===== src/rtl/lc3_exec_pkg.sv =====
// Shared constants for the LC3 execute stage: opcodes, ALU op encoding,
// effective-address offset selects and E_control field positions.
package lc3_exec_pkg;

  localparam logic [3:0] OP_BR  = 4'b0000;
  localparam logic [3:0] OP_ADD = 4'b0001;
  localparam logic [3:0] OP_LD  = 4'b0010;
  localparam logic [3:0] OP_ST  = 4'b0011;
  localparam logic [3:0] OP_AND = 4'b0101;
  localparam logic [3:0] OP_LDR = 4'b0110;
  localparam logic [3:0] OP_STR = 4'b0111;
  localparam logic [3:0] OP_NOT = 4'b1001;
  localparam logic [3:0] OP_LDI = 4'b1010;
  localparam logic [3:0] OP_STI = 4'b1011;
  localparam logic [3:0] OP_JMP = 4'b1100;
  localparam logic [3:0] OP_LEA = 4'b1110;

  typedef enum logic [1:0] {
    ALU_ADD  = 2'b00,
    ALU_AND  = 2'b01,
    ALU_NOT  = 2'b10,
    ALU_RSVD = 2'b11
  } alu_op_e;

  localparam logic [1:0] PCSEL1_OFF11 = 2'b00;
  localparam logic [1:0] PCSEL1_OFF9  = 2'b01;
  localparam logic [1:0] PCSEL1_OFF6  = 2'b10;
  localparam logic [1:0] PCSEL1_ZERO  = 2'b11;

  localparam int EC_ALU_OP_LSB  = 4;
  localparam int EC_PCSEL1_LSB  = 2;
  localparam int EC_PCSEL2_BIT  = 1;
  localparam int EC_OP2SEL_BIT  = 0;

  // Stores read their data register from IR[11:9] instead of IR[2:0].
  function automatic logic is_store(input logic [3:0] opcode);
    return (opcode == OP_ST) || (opcode == OP_STR) || (opcode == OP_STI);
  endfunction

endpackage


===== src/rtl/lc3_execute_if.sv =====
// Decode/regfile-to-execute bundle and execute outputs toward memory/writeback.
// master = upstream/downstream side, slave = the execute stage.
interface lc3_execute_if;
  logic        enable_execute;
  logic [15:0] IR;
  logic [15:0] npc_in;
  logic [5:0]  E_control;
  logic [1:0]  W_control_in;
  logic        mem_control_in;
  logic [15:0] VSR1;
  logic [15:0] VSR2;
  logic        bypass_alu_1;
  logic        bypass_alu_2;
  logic        bypass_mem_1;
  logic        bypass_mem_2;
  logic [15:0] mem_bypass_val;
  logic [2:0]  sr1;
  logic [2:0]  sr2;
  logic [15:0] aluout;
  logic [15:0] pcout;
  logic [15:0] M_data;
  logic [2:0]  dr;
  logic [2:0]  NZP;
  logic [15:0] IR_exec;
  logic [1:0]  W_control_out;
  logic        mem_control_out;

  modport master (
    output enable_execute, IR, npc_in, E_control, W_control_in, mem_control_in,
           VSR1, VSR2, bypass_alu_1, bypass_alu_2, bypass_mem_1, bypass_mem_2,
           mem_bypass_val,
    input  sr1, sr2, aluout, pcout, M_data, dr, NZP, IR_exec, W_control_out,
           mem_control_out
  );

  modport slave (
    input  enable_execute, IR, npc_in, E_control, W_control_in, mem_control_in,
           VSR1, VSR2, bypass_alu_1, bypass_alu_2, bypass_mem_1, bypass_mem_2,
           mem_bypass_val,
    output sr1, sr2, aluout, pcout, M_data, dr, NZP, IR_exec, W_control_out,
           mem_control_out
  );
endinterface


===== src/rtl/lc3_exec_alu.sv =====
// Combinational ALU and effective-address adder for the LC3 execute stage.
module lc3_exec_alu
  import lc3_exec_pkg::*;
(
  input  logic [10:0] ir_i,
  input  logic [15:0] npc_i,
  input  logic [15:0] op1_i,
  input  logic [15:0] op2_i,
  input  alu_op_e     alu_op_i,
  input  logic [1:0]  pcsel1_i,
  input  logic        pcsel2_i,
  input  logic        op2sel_i,
  output logic [15:0] alu_res_o,
  output logic [15:0] addr_o
);

  logic [15:0] op2_eff;
  logic [15:0] offset;
  logic [15:0] base;

  always_comb begin
    op2_eff = op2sel_i ? op2_i : {{11{ir_i[4]}}, ir_i[4:0]};

    alu_res_o = '0;
    case (alu_op_i)
      ALU_ADD: alu_res_o = op1_i + op2_eff;
      ALU_AND: alu_res_o = op1_i & op2_eff;
      ALU_NOT: alu_res_o = ~op1_i;
      default: alu_res_o = '0;
    endcase

    offset = '0;
    case (pcsel1_i)
      PCSEL1_OFF11: offset = {{5{ir_i[10]}}, ir_i[10:0]};
      PCSEL1_OFF9:  offset = {{7{ir_i[8]}},  ir_i[8:0]};
      PCSEL1_OFF6:  offset = {{10{ir_i[5]}}, ir_i[5:0]};
      default:      offset = '0;
    endcase

    base   = pcsel2_i ? npc_i : op1_i;
    addr_o = base + offset;
  end

endmodule


===== src/rtl/lc3_execute.sv =====
// LC3 execute stage: operand muxing and one-cycle pipeline registers.
// Operand forwarding is built only when LC3_EXEC_BYPASS_EN is defined.
module lc3_execute
  import lc3_exec_pkg::*;
(
  input  logic        clock,
  input  logic        reset,
  lc3_execute_if.slave ex
);

  logic [3:0]  opcode;
  logic [15:0] op1, op2;
  logic [15:0] alu_res, addr;

  logic [15:0] aluout_q, aluout_d;
  logic [15:0] pcout_q, pcout_d;
  logic [15:0] m_data_q, m_data_d;
  logic [2:0]  dr_q, dr_d;
  logic [2:0]  nzp_q, nzp_d;
  logic [15:0] ir_q, ir_d;
  logic [1:0]  wctl_q, wctl_d;
  logic        mctl_q, mctl_d;

  assign opcode = ex.IR[15:12];
  assign ex.sr1 = ex.IR[8:6];
  assign ex.sr2 = is_store(opcode) ? ex.IR[11:9] : ex.IR[2:0];

  // Forwarding from aluout_q picks up the previous instruction's result.
  always_comb begin
    op1 = ex.VSR1;
    op2 = ex.VSR2;
`ifdef LC3_EXEC_BYPASS_EN
    if (ex.bypass_alu_1)      op1 = aluout_q;
    else if (ex.bypass_mem_1) op1 = ex.mem_bypass_val;
    if (ex.bypass_alu_2)      op2 = aluout_q;
    else if (ex.bypass_mem_2) op2 = ex.mem_bypass_val;
`endif
  end

  lc3_exec_alu u_alu (
    .ir_i      (ex.IR[10:0]),
    .npc_i     (ex.npc_in),
    .op1_i     (op1),
    .op2_i     (op2),
    .alu_op_i  (alu_op_e'(ex.E_control[EC_ALU_OP_LSB +: 2])),
    .pcsel1_i  (ex.E_control[EC_PCSEL1_LSB +: 2]),
    .pcsel2_i  (ex.E_control[EC_PCSEL2_BIT]),
    .op2sel_i  (ex.E_control[EC_OP2SEL_BIT]),
    .alu_res_o (alu_res),
    .addr_o    (addr)
  );

  always_comb begin
    aluout_d = (opcode == OP_LEA) ? addr : alu_res;
    pcout_d  = addr;
    m_data_d = op2;
    dr_d     = ex.IR[11:9];
    nzp_d    = 3'b000;
    if (opcode == OP_BR)       nzp_d = ex.IR[11:9];
    else if (opcode == OP_JMP) nzp_d = 3'b111;
    ir_d     = ex.IR;
    wctl_d   = ex.W_control_in;
    mctl_d   = ex.mem_control_in;
  end

  always_ff @(posedge clock) begin
    if (reset) begin
      aluout_q <= '0;
      pcout_q  <= '0;
      m_data_q <= '0;
      dr_q     <= '0;
      nzp_q    <= '0;
      ir_q     <= '0;
      wctl_q   <= '0;
      mctl_q   <= 1'b0;
    end else if (ex.enable_execute) begin
      aluout_q <= aluout_d;
      pcout_q  <= pcout_d;
      m_data_q <= m_data_d;
      dr_q     <= dr_d;
      nzp_q    <= nzp_d;
      ir_q     <= ir_d;
      wctl_q   <= wctl_d;
      mctl_q   <= mctl_d;
    end
  end

  assign ex.aluout          = aluout_q;
  assign ex.pcout           = pcout_q;
  assign ex.M_data          = m_data_q;
  assign ex.dr              = dr_q;
  assign ex.NZP             = nzp_q;
  assign ex.IR_exec         = ir_q;
  assign ex.W_control_out   = wctl_q;
  assign ex.mem_control_out = mctl_q;

endmodule


===== src/flat_wrapper.sv =====
// flat-port wrapper written by rule: the top's interface ports become plain ports
module lc3_execute_flat import lc3_exec_pkg::*;
  (clock, reset, ex_enable_execute, ex_IR, ex_npc_in, ex_E_control, ex_W_control_in, ex_mem_control_in, ex_VSR1, ex_VSR2, ex_bypass_alu_1, ex_bypass_alu_2, ex_bypass_mem_1, ex_bypass_mem_2, ex_mem_bypass_val, ex_sr1, ex_sr2, ex_aluout, ex_pcout, ex_M_data, ex_dr, ex_NZP, ex_IR_exec, ex_W_control_out, ex_mem_control_out);
  lc3_execute_if ex_i ();
  input  logic clock;
  input  logic reset;
  input wire logic [$bits(ex_i.enable_execute)-1:0] ex_enable_execute;
  input wire logic [$bits(ex_i.IR)-1:0] ex_IR;
  input wire logic [$bits(ex_i.npc_in)-1:0] ex_npc_in;
  input wire logic [$bits(ex_i.E_control)-1:0] ex_E_control;
  input wire logic [$bits(ex_i.W_control_in)-1:0] ex_W_control_in;
  input wire logic [$bits(ex_i.mem_control_in)-1:0] ex_mem_control_in;
  input wire logic [$bits(ex_i.VSR1)-1:0] ex_VSR1;
  input wire logic [$bits(ex_i.VSR2)-1:0] ex_VSR2;
  input wire logic [$bits(ex_i.bypass_alu_1)-1:0] ex_bypass_alu_1;
  input wire logic [$bits(ex_i.bypass_alu_2)-1:0] ex_bypass_alu_2;
  input wire logic [$bits(ex_i.bypass_mem_1)-1:0] ex_bypass_mem_1;
  input wire logic [$bits(ex_i.bypass_mem_2)-1:0] ex_bypass_mem_2;
  input wire logic [$bits(ex_i.mem_bypass_val)-1:0] ex_mem_bypass_val;
  output wire logic [$bits(ex_i.sr1)-1:0] ex_sr1;
  output wire logic [$bits(ex_i.sr2)-1:0] ex_sr2;
  output wire logic [$bits(ex_i.aluout)-1:0] ex_aluout;
  output wire logic [$bits(ex_i.pcout)-1:0] ex_pcout;
  output wire logic [$bits(ex_i.M_data)-1:0] ex_M_data;
  output wire logic [$bits(ex_i.dr)-1:0] ex_dr;
  output wire logic [$bits(ex_i.NZP)-1:0] ex_NZP;
  output wire logic [$bits(ex_i.IR_exec)-1:0] ex_IR_exec;
  output wire logic [$bits(ex_i.W_control_out)-1:0] ex_W_control_out;
  output wire logic [$bits(ex_i.mem_control_out)-1:0] ex_mem_control_out;
  assign ex_i.enable_execute = ex_enable_execute;
  assign ex_i.IR = ex_IR;
  assign ex_i.npc_in = ex_npc_in;
  assign ex_i.E_control = ex_E_control;
  assign ex_i.W_control_in = ex_W_control_in;
  assign ex_i.mem_control_in = ex_mem_control_in;
  assign ex_i.VSR1 = ex_VSR1;
  assign ex_i.VSR2 = ex_VSR2;
  assign ex_i.bypass_alu_1 = ex_bypass_alu_1;
  assign ex_i.bypass_alu_2 = ex_bypass_alu_2;
  assign ex_i.bypass_mem_1 = ex_bypass_mem_1;
  assign ex_i.bypass_mem_2 = ex_bypass_mem_2;
  assign ex_i.mem_bypass_val = ex_mem_bypass_val;
  assign ex_sr1 = ex_i.sr1;
  assign ex_sr2 = ex_i.sr2;
  assign ex_aluout = ex_i.aluout;
  assign ex_pcout = ex_i.pcout;
  assign ex_M_data = ex_i.M_data;
  assign ex_dr = ex_i.dr;
  assign ex_NZP = ex_i.NZP;
  assign ex_IR_exec = ex_i.IR_exec;
  assign ex_W_control_out = ex_i.W_control_out;
  assign ex_mem_control_out = ex_i.mem_control_out;
  lc3_execute u_core (.clock(clock), .reset(reset), .ex(ex_i));
endmodule

===== config.mk =====
export PLATFORM = asap7
export DESIGN_NAME = lc3_execute_flat
export DESIGN_NICKNAME = d
export VERILOG_FILES = /design/src/rtl/lc3_exec_pkg.sv /design/src/rtl/lc3_execute_if.sv /design/src/rtl/lc3_exec_alu.sv /design/src/rtl/lc3_execute.sv /design/src/flat_wrapper.sv
export SDC_FILE = /design/constraint.sdc
export NUM_CORES = 1
export LEC_CHECK = 0
export BUFFER_PORTS_ARGS = -buffer_cell BUFx2_ASAP7_75t_R
export CAP_MARGIN = 15
export CORE_MARGIN = 3
export CORE_UTILIZATION = 60
export CORNER = TC
export DETAILED_ROUTE_END_ITERATION = 8
export PLACE_DENSITY = 0.93
export SKIP_CTS_REPAIR_TIMING = 1
export SYNTH_ARGS = -nofsm -noshare
export SYNTH_HDL_FRONTEND = slang
export SYNTH_SLANG_ARGS = --single-unit

===== constraint.sdc =====
# times in ps, capacitances in fF
create_clock -name clock -period 897 [get_ports clock]
set_input_delay 0 -clock clock [delete_from_list [all_inputs] [get_ports clock]]
set_output_delay 0 -clock clock [all_outputs]
set_load 0.5 [all_outputs]

==> run summary, run 1 <==
Post-synth top area cell -> DFFHQNx1
Via density -> 7.63
Fill count -> 727
CTS tree -> built
Final Instance Count excl. Fillers -> 1124
Share of cells above drive strength 1 -> 50.5%
Sw Ratio -> 36.4%
Tmin final -> 444 ps
Die Area -> 343 um2
Gp weighted congestion -> 0.577
Post-synthesis cell area -> 94.0 um2
HP Class -> in -> reg
Placed insts -> 1018
Syn_nets -> 923
RSZ-0062 raised after global routing -> false
Fin crit share -> 49.5%
CTS Buffer Depth -> 2
Initial Util -> 62.0%
Area share of the leading cell type in the synthesized netlist -> 21.7%
Fin. Hold Viols -> 0
Area grow syn2layout -> 19.4%
Maximum number of pins on one net before global-route repair -> 57
DR WL M4 -> 478 um
# Max-Cap Violations -> 0
Synth unique cells -> 45
R2R cell count -> 3
Leak -> 91.3 nW
Final setup margin -> 453 ps
Setup crit start -> ex_E_control[0]
Max Freq -> 2250 MHz
CTS clk-pin slew, worst paths -> 25 ps
Htree depth -> 3
I/O Pins -> 175
CP Class -> in -> reg
Asr flop ratio synth -> 0%
Port bufs -> 154
Initial drt markers -> 318
Detailed Place HPWL -> 2.02 mm
M3 wire length -> 1.24 mm
Most common cell after layout, fill and taps aside -> BUFx2
Outcome -> complete, no violations
Hold Path Sink -> u_core.ex.NZP[2]
Routed len/inst -> 2.39 um
Syn Inst Count -> 825
Core area -> 152 um2
Internal power -> 194 uW
Worst IR drop on VDD -> 1.06 mV
Avg Cell Area, Syn -> 0.114 um2
Crit end category -> flip-flop
Register bit count reported by yosys -> 70
CP max FO -> 26
Hold Startpoint -> ex_IR[15]
Max_slew headroom -> 43.3%
First-pass GRT wire length -> 3.71 mm
Clock root cell -> BUFx4
CP arrival -> 508 ps
Total Routing Usage GR -> 8.49%
Slew Limit Fails -> 0
Critical Path Source Type -> primary input
Total Routed Length -> 2.69 mm
Hold depth -> 5
Final setup viols -> 0
Setup WS pre-CTS -> 393 ps
Chip width -> 18.5 um
Reg2reg start -> u_core.ex.aluout[14]
Skew-Pair Late Insertion Delay -> 67 ps
Worst slew pin tran -> 181 ps
Psw -> 111 uW
Post-DRT Antenna Nets -> 0
Setup tns final -> 0 ps
CTS sink count -> 70
Core Util, Final -> 74.1%
Clock skew -> 0 ps
Post-placement cell area -> 104 um2
Area contributors post-synth -> DFFHQNx1 (22%), OA211x2 (8.4%), NAND2x1 (7.4%)
Combinational group share of total power -> 44.5%
CP Data Required Time -> 961 ps
Die Y -> 18.5 um
Reg2Reg Setup Slack -> 756 ps
Fin nets -> 1127
Sequential-to-total area share from yosys stat -> 21.7%
Antenna cells -> 0
Pwr dens -> 2720 nW/um2
Clock share of power -> 21.1%
Drt pass-1 iters -> 4
Predominant post-synthesis flop cell -> DFFHQNx1
Total power -> 305 uW
DRT M2 WL -> 815 um
Vias in the first global route -> 6981
Row Count -> 45
Vias post-DR -> 8580
Seq pwr share -> 34.4%
Total gr overflow -> 0
CTS Buf Count -> 9
Final instance area -> 112 um2
Hold slack -> 1.61 ps
Commonest cells after routing, fill and taps aside -> BUFx2 (244), INVx1 (108), NAND2x1 (80), AO21x1 (76), DFFHQNx1 (70)
Synth Warn # -> 1
Post-route DRC -> 0
R2r endpoint -> u_core.ex.aluout[14]
-- final cells by class --
cell class	count	area, um2	share of cell area [%]
Tap cell	90	2.62	2.34
Clock buffer	9	0.919	0.818
Sequential cell	70	20.4	18.2
Inverter	111	4.91	4.38
Timing Repair Buffer	247	18.1	16.1
Clock inverter	7	0.919	0.818
Multi-Input combinational cell	590	64.5	57.4
-- cells by family (layout without fill, tap and decap cells) --
group	count (synthesis)	after routing	synth area share [%]
buf+inv	165	374	9.75
flops	70	70	21.7
compound gates	253	253	31.5
xor+xnor	50	50	8.53
simple gates	274	274	26.5
fa+ha+maj	13	13	1.97
-- registers in the layout (all words and copies together), names as in the netlist --
| signal | flops |
|---|---|
| u_core.ex.IR_exec | 16 |
| u_core.ex.M_data | 16 |
| u_core.ex.NZP | 3 |
| u_core.ex.W_control_out | 2 |
| u_core.ex.aluout | 16 |
| u_core.ex.mem_control_out | 1 |
| u_core.ex.pcout | 16 |
-- synthesized netlist by cell type (all sizes together) (8+ instances only) --
| library cell | instances |
|---|---|
| BUF | 54 |
| INV | 111 |
| AOI211 | 9 |
| XOR2 | 20 |
| XNOR2 | 30 |
| AO221 | 16 |
| DFFHQN | 70 |
| AND2 | 69 |
| MAJ | 11 |
| AO21 | 77 |
| OR2 | 17 |
| AND4 | 8 |
| NAND2 | 80 |
| OA21 | 22 |
| NOR2 | 21 |
| OA211 | 68 |
| AOI21 | 14 |
| AND3 | 32 |
| OAI21 | 9 |
| OR3 | 28 |
-- per-layer routing --
layer	part of all wire, %	vias to the layer above	global-route usage, %
M1	-	3255	-
M2	30	4399	17.7
M3	46	816	15.6
M4	18	110	4.57
M5	5.7	0	3.73
M6	0	0	0
M7	0	-	0
-- power by group through the flow --
stage	logic [mW]	registers (mW)	clock network, mW
floorplan	0.103	0.108	0
global placement	0.126	0.108	0
detailed placement	0.128	0.109	0
CTS	0.128	0.105	0.0639
global route	0.142	0.105	0.0668
finish	0.136	0.105	0.0643
-- critical path: stages --
cell     delay [ps]
BUFx2            50
INVx3            46
AO21x1           40
AND2x2           29
FAx1             37
INVx1            27
AO221x1          34
OA211x2          36
OA211x2          37
OA211x2          36
OA211x2          36
OA211x2          34
OA31x2           24
OA211x2          34
-- how the worst max path moves through the flow --
stage | endpoint | slack, ps | cells after the start
final | u_core.ex.aluout[14] | 453 | 14
after global routing | u_core.ex.aluout[14] | 442 | 14
after CTS | u_core.ex.aluout[14] | 465 | 14
after detailed placement | u_core.ex.aluout[14] | 393 | 14
after global placement | u_core.ex.aluout[14] | 396 | 14
after floorplan | u_core.ex.aluout[14] | 483 | 14
Power figures use the tool's default switching activity.
==> inputs of run 2 (changes only) <==
--- a/config.mk
+++ b/config.mk
@@ -8,10 +8,10 @@
 export BUFFER_PORTS_ARGS = -buffer_cell BUFx2_ASAP7_75t_R
 export CAP_MARGIN = 15
 export CORE_MARGIN = 3
-export CORE_UTILIZATION = 60
+export CORE_UTILIZATION = 56
 export CORNER = TC
 export DETAILED_ROUTE_END_ITERATION = 8
-export PLACE_DENSITY = 0.93
+export PLACE_DENSITY = 0.88
 export SKIP_CTS_REPAIR_TIMING = 1
 export SYNTH_ARGS = -nofsm -noshare
 export SYNTH_HDL_FRONTEND = slang
==> constraint.sdc (replaced) <==
# times in ps, capacitances in fF
create_clock -name clock -period 430 [get_ports clock]
set_input_delay 0 -clock clock [delete_from_list [all_inputs] [get_ports clock]]
set_output_delay 0 -clock clock [all_outputs]
set_load 0.5 [all_outputs]
==> run 2 against run 1 <==
Non-clock buffer count rose by 4; critical path type unchanged; global-route usage fell by 0.30 points; first-iteration DRC count fell by 19%; largest power group unchanged.
==> run summary, run 2 (synthesis results as in run 1) <==
Fin crit share -> 84.5%
Die Area -> 359 um2
Worst Setup EP -> u_core.ex.aluout[14]
Initial drt markers -> 256
Final setup viols -> 0
CP Class -> in -> reg
Die Y -> 19.0 um
Initial Util -> 57.4%
Htree depth -> 3
Worst IR drop on VDD -> 2.36 mV
Setup tns final -> 0 ps
Cell repeated most along the worst path -> OA211x2
Most common cell after layout, fill and taps aside -> BUFx2
Final instance area -> 113 um2
CP max stage cell -> OA211x2
Detailed Place HPWL -> 2.08 mm
Clock share of power -> 23.7%
Clock root cell -> BUFx4
Setup WS pre-CTS -> 9.47 ps
Skew-Pair Late Insertion Delay -> 64 ps
Critical Path Source Type -> primary input
Fin nets -> 1131
Reg2reg start -> u_core.ex.aluout[14]
Vias in the first global route -> 7007
Reg2Reg Setup Slack -> 286 ps
Antenna cells -> 0
Vias post-DR -> 8331
CP peak stage delay -> 37 ps
Crit end category -> flip-flop
Via density -> 7.36
Drt pass-1 iters -> 4
Max Freq -> 2750 MHz
Final Instance Count excl. Fillers -> 1132
Clock skew -> 0 ps
Area grow syn2layout -> 20.2%
Total power -> 659 uW
Seq pwr share -> 33.2%
Tmin final -> 364 ps
CTS clk-pin slew, worst paths -> 26 ps
Setup crit start -> ex_VSR2[0]
Final setup margin -> 66.5 ps
Max_slew headroom -> 33.2%
Core area -> 164 um2
Commonest cells after routing, fill and taps aside -> BUFx2 (241), INVx1 (108), NAND2x1 (80), AO21x1 (76), DFFHQNx1 (70)
Slew Limit Fails -> 0
RSZ-0062 raised after global routing -> false
Buf+Inv Stages, Crit Path -> 3
Placed insts -> 1030
Delay-heaviest family, CP -> compound AO/OA/AOI/OAI gates
Outcome -> complete, no violations
Total Routed Length -> 2.67 mm
Post-placement cell area -> 105 um2
Cell Chain, Critical Path -> BUFx2 > BUFx2 > AND2x2 > AO21x1 > AND2x2 > FAx1 > INVx1 > AO221x1 > OA211x2 > OA211x2 > OA211x2 > OA211x2 > OA211x2 > OA31x2 > OA211x2
Total Routing Usage GR -> 8.19%
Worst slew pin tran -> 214 ps
Core Util, Final -> 69.0%
Row Count -> 47
HP Class -> in -> reg
CTS tree -> built
Internal power -> 438 uW
Maximum number of pins on one net before global-route repair -> 44
Psw -> 221 uW
R2r endpoint -> u_core.ex.aluout[14]
Post-route DRC -> 0
Leak -> 92.5 nW
Port bufs -> 154
Share of cells above drive strength 1 -> 50.7%
Routed len/inst -> 2.35 um
Sw Ratio -> 33.5%
CTS sink count -> 70
R2R cell count -> 3
Post-DRT Antenna Nets -> 0
Total gr overflow -> 0
WP depth -> 15
CTS Buffer Depth -> 2
Hold slack -> 3.30 ps
Pwr dens -> 5830 nW/um2
Gp weighted congestion -> 0.571
First-pass GRT wire length -> 3.77 mm
CP max FO -> 3
# Max-Cap Violations -> 0
Combinational group share of total power -> 43.1%
CTS Buf Count -> 9
Hold depth -> 4
Chip width -> 19.0 um
Fin. Hold Viols -> 0
CP Data Required Time -> 490 ps
CP arrival -> 423 ps
I/O Pins -> 175
-- run 2: layer usage --
layer	vias up	track usage, %	routed length (um)
M2	4314	16.7	858
M1	3263	-	-
M3	645	15.1	1210
M4	107	4.57	427
M5	2	3.85	169
M6	0	0	0
M7	-	0	0
-- run 2: power by group through the flow --
| stage | Combinational, mW | Clock, mW | Sequential [mW] |
|---|---|---|---|
| after detailed placement | 0.269 | 0 | 0.226 |
| after floorplan | 0.214 | 0 | 0.225 |
| after global placement | 0.266 | 0 | 0.226 |
| after CTS | 0.269 | 0.156 | 0.219 |
| after global routing | 0.297 | 0.162 | 0.220 |
| final | 0.284 | 0.156 | 0.219 |
-- run 2: worst min-delay path by stage --
| stage | start | end | slack [ps] |
|---|---|---|---|
| floorplan | ex_IR[6] | ex_sr1[0] | 13 |
| detailed placement | ex_IR[7] | ex_sr1[1] | 33 |
| CTS | reset | u_core.ex.aluout[7] | -39 |
| global placement | reset | u_core.ex.aluout[7] | 34 |
| global route | ex_VSR2[14] | u_core.ex.M_data[14] | 1 |
| finish | ex_VSR2[8] | u_core.ex.M_data[8] | 3 |
-- run 2: area by class of cell --
type                       count  area (um2)
timing repair buffer         251        18.5
multi-input combinational    590        64.5
clock inverter                 3       0.262
sequential                    70        20.4
inverter                     111        4.91
clock buffer                  13        1.75
fill                         843        50.8
tap                           94        2.74
-- run 2: worst register-to-register path, stage by stage, from the launching register on --
cell and delay, ps:
DFFHQNx1 60, NAND2x1 15, OA31x2 34, OA211x2 26
==> inputs of run 3 (changes only) <==
--- a/config.mk
+++ b/config.mk
@@ -8,10 +8,10 @@
 export BUFFER_PORTS_ARGS = -buffer_cell BUFx2_ASAP7_75t_R
 export CAP_MARGIN = 15
 export CORE_MARGIN = 3
-export CORE_UTILIZATION = 56
+export CORE_UTILIZATION = 51
 export CORNER = TC
 export DETAILED_ROUTE_END_ITERATION = 8
-export PLACE_DENSITY = 0.88
+export PLACE_DENSITY = 0.85
 export SKIP_CTS_REPAIR_TIMING = 1
 export SYNTH_ARGS = -nofsm -noshare
 export SYNTH_HDL_FRONTEND = slang
==> constraint.sdc (replaced) <==
# times in ps, capacitances in fF
create_clock -name clock -period 330 [get_ports clock]
set_input_delay 0 -clock clock [delete_from_list [all_inputs] [get_ports clock]]
set_output_delay 0 -clock clock [all_outputs]
set_load 0.5 [all_outputs]
==> run 3 against run 2 <==
The flow now finishes with violations (setup timing); sequential power is 30% higher; non-clock buffer count is 93 higher; worst hold slack worse by 2.0 ps; wire length is 9.8% higher; critical path depth is 1 lower; count of clock-buffer cells in the layout stayed put; die area is 6.7% higher; power is 45% higher; sequential share of layout area is 1.4 points lower; final cell count is 8.6% higher.
==> run summary, run 3 (synthesis results as in run 1) <==
Failing checks -> setup timing
RSZ-0062 raised after global routing -> true
Max Freq -> 2990 MHz
Seq pwr share -> 29.9%
Post-DRT Antenna Nets -> 0
Core area -> 179 um2
Internal power -> 643 uW
Setup tns final -> -4.29 ps
Row Count -> 49
Clock root cell -> BUFx4
Htree depth -> 3
Area grow syn2layout -> 30.5%
Fin. Hold Viols -> 0
Outcome -> finished, violations left
M3 Use GR -> 15.7%
Critical Path Source Type -> primary input
Psw -> 310 uW
CP Data Required Time -> 394 ps
Pwr dens -> 7770 nW/um2
Leak -> 106 nW
CTS tree -> built
Worst IR drop on VDD -> 2.63 mV
M4 Use GR -> 4.56%
Total Routing Usage GR -> 8.27%
Commonest cells after routing, fill and taps aside -> BUFx2 (239), INVx1 (108), BUFx3 (97), NAND2x1 (80), AO21x1 (76)
Core Util, Final -> 68.4%
CP max FO -> 6
Final setup margin -> -4.29 ps
Clock skew -> 0 ps
DR WL M4 -> 444 um
Sw Ratio -> 32.5%
Worst slew pin tran -> 141 ps
Area of the multi-input gates -> 64.6 um2
Drt pass-1 iters -> 4
Initial drt markers -> 206
CTS clk-pin slew, worst paths -> 27 ps
Vias in the first global route -> 7502
Crit end category -> flip-flop
Most common cell after layout, fill and taps aside -> BUFx2
Fin nets -> 1224
Fill count -> 872
Hold slack -> 1.29 ps
Total power -> 953 uW
Placed insts -> 1124
M3 wire length -> 1.38 mm
Gp weighted congestion -> 0.570
CTS Buffer Depth -> 2
Die Y -> 19.6 um
GR peak layer -> M2
Share of cells above drive strength 1 -> 54.7%
HP Class -> in -> reg
First-pass GRT wire length -> 4.03 mm
Final instance area -> 123 um2
DRT M2 WL -> 931 um
Total Routed Length -> 2.93 mm
Initial Util -> 52.4%
I/O Pins -> 175
CTS Buf Count -> 9
Final Instance Count excl. Fillers -> 1229
Die Area -> 383 um2
Total gr overflow -> 0
Routed len/inst -> 2.38 um
Combinational group share of total power -> 44.0%
CP Class -> in -> reg
CTS sink count -> 70
Global routing usage on M2 -> 16.8%
Skew-Pair Late Insertion Delay -> 67 ps
Fin crit share -> 101%
Max_slew headroom -> 56.0%
# Max-Cap Violations -> 0
Antenna cells -> 0
Tmin final -> 334 ps
Post-route DRC -> 0
Via density -> 7.29
Maximum number of pins on one net before global-route repair -> 49
Register area -> 20.4 um2
Clock share of power -> 26.0%
Slew Limit Fails -> 0
Final setup viols -> 1
Post-placement cell area -> 113 um2
Port bufs -> 154
Chip width -> 19.6 um
Vias post-DR -> 8961
Detailed Place HPWL -> 2.26 mm
CP arrival -> 399 ps
Setup WS pre-CTS -> -81.9 ps
[run 3: changes by cell type in the layout (fill, tap and decap cells not counted), moves of 2 or more]
cell	delta
BUFx10	+2
BUFx2	-2
AND2x4	+2
BUFx3	+86
BUFx6f	+5
AND2x2	-2
[run 3: cell type report]
class	instances	area share, %
clock buffers	13	1.79
clock inverters	3	0.404
inverters	111	4.02
multi-input cells	590	52.6
flip-flops and latches	70	16.6
well taps	98	2.33
repair buffers	344	22.2
[run 3: power groups by stage]
stage          Clock [mW]  Sequential [mW]  Combinational [mW]
6_report            0.248            0.285               0.420
5_1_grt             0.255            0.287               0.437
4_1_cts             0.245            0.285               0.397
3_5_place_dp            0            0.295               0.396
3_3_place_gp            0            0.295               0.391
2_1_floorplan           0            0.294               0.281
[run 3: path summary, 6_finish.rpt]
kind,from,end,slack (ps),cells after the start
max,ex_E_control[0],u_core.ex.aluout[14],-4,14
min,ex_VSR1[8],u_core.ex.aluout[8],1,4
max reg2reg,u_core.ex.aluout[14],u_core.ex.aluout[14],185,3
min reg2reg,u_core.ex.aluout[15],u_core.ex.aluout[15],52,1
[run 3: routing by layer]
metal	part of all wire (%)	vias up
M7	0	-
M2	32	4692
M3	47	706
M6	0	0
M1	-	3449
M5	5.9	2
M4	15	112
[run 3: critical path, stage by stage]
cell and delay, ps:
BUFx12f 15, AND2x4 19, AO21x1 24, AND2x2 25, FAx1 28, INVx1 18
AO221x1 32, OA211x2 38, OA211x2 34, OA211x2 34, OA211x2 36, OA211x2 34
OA31x2 24, OA211x2 36
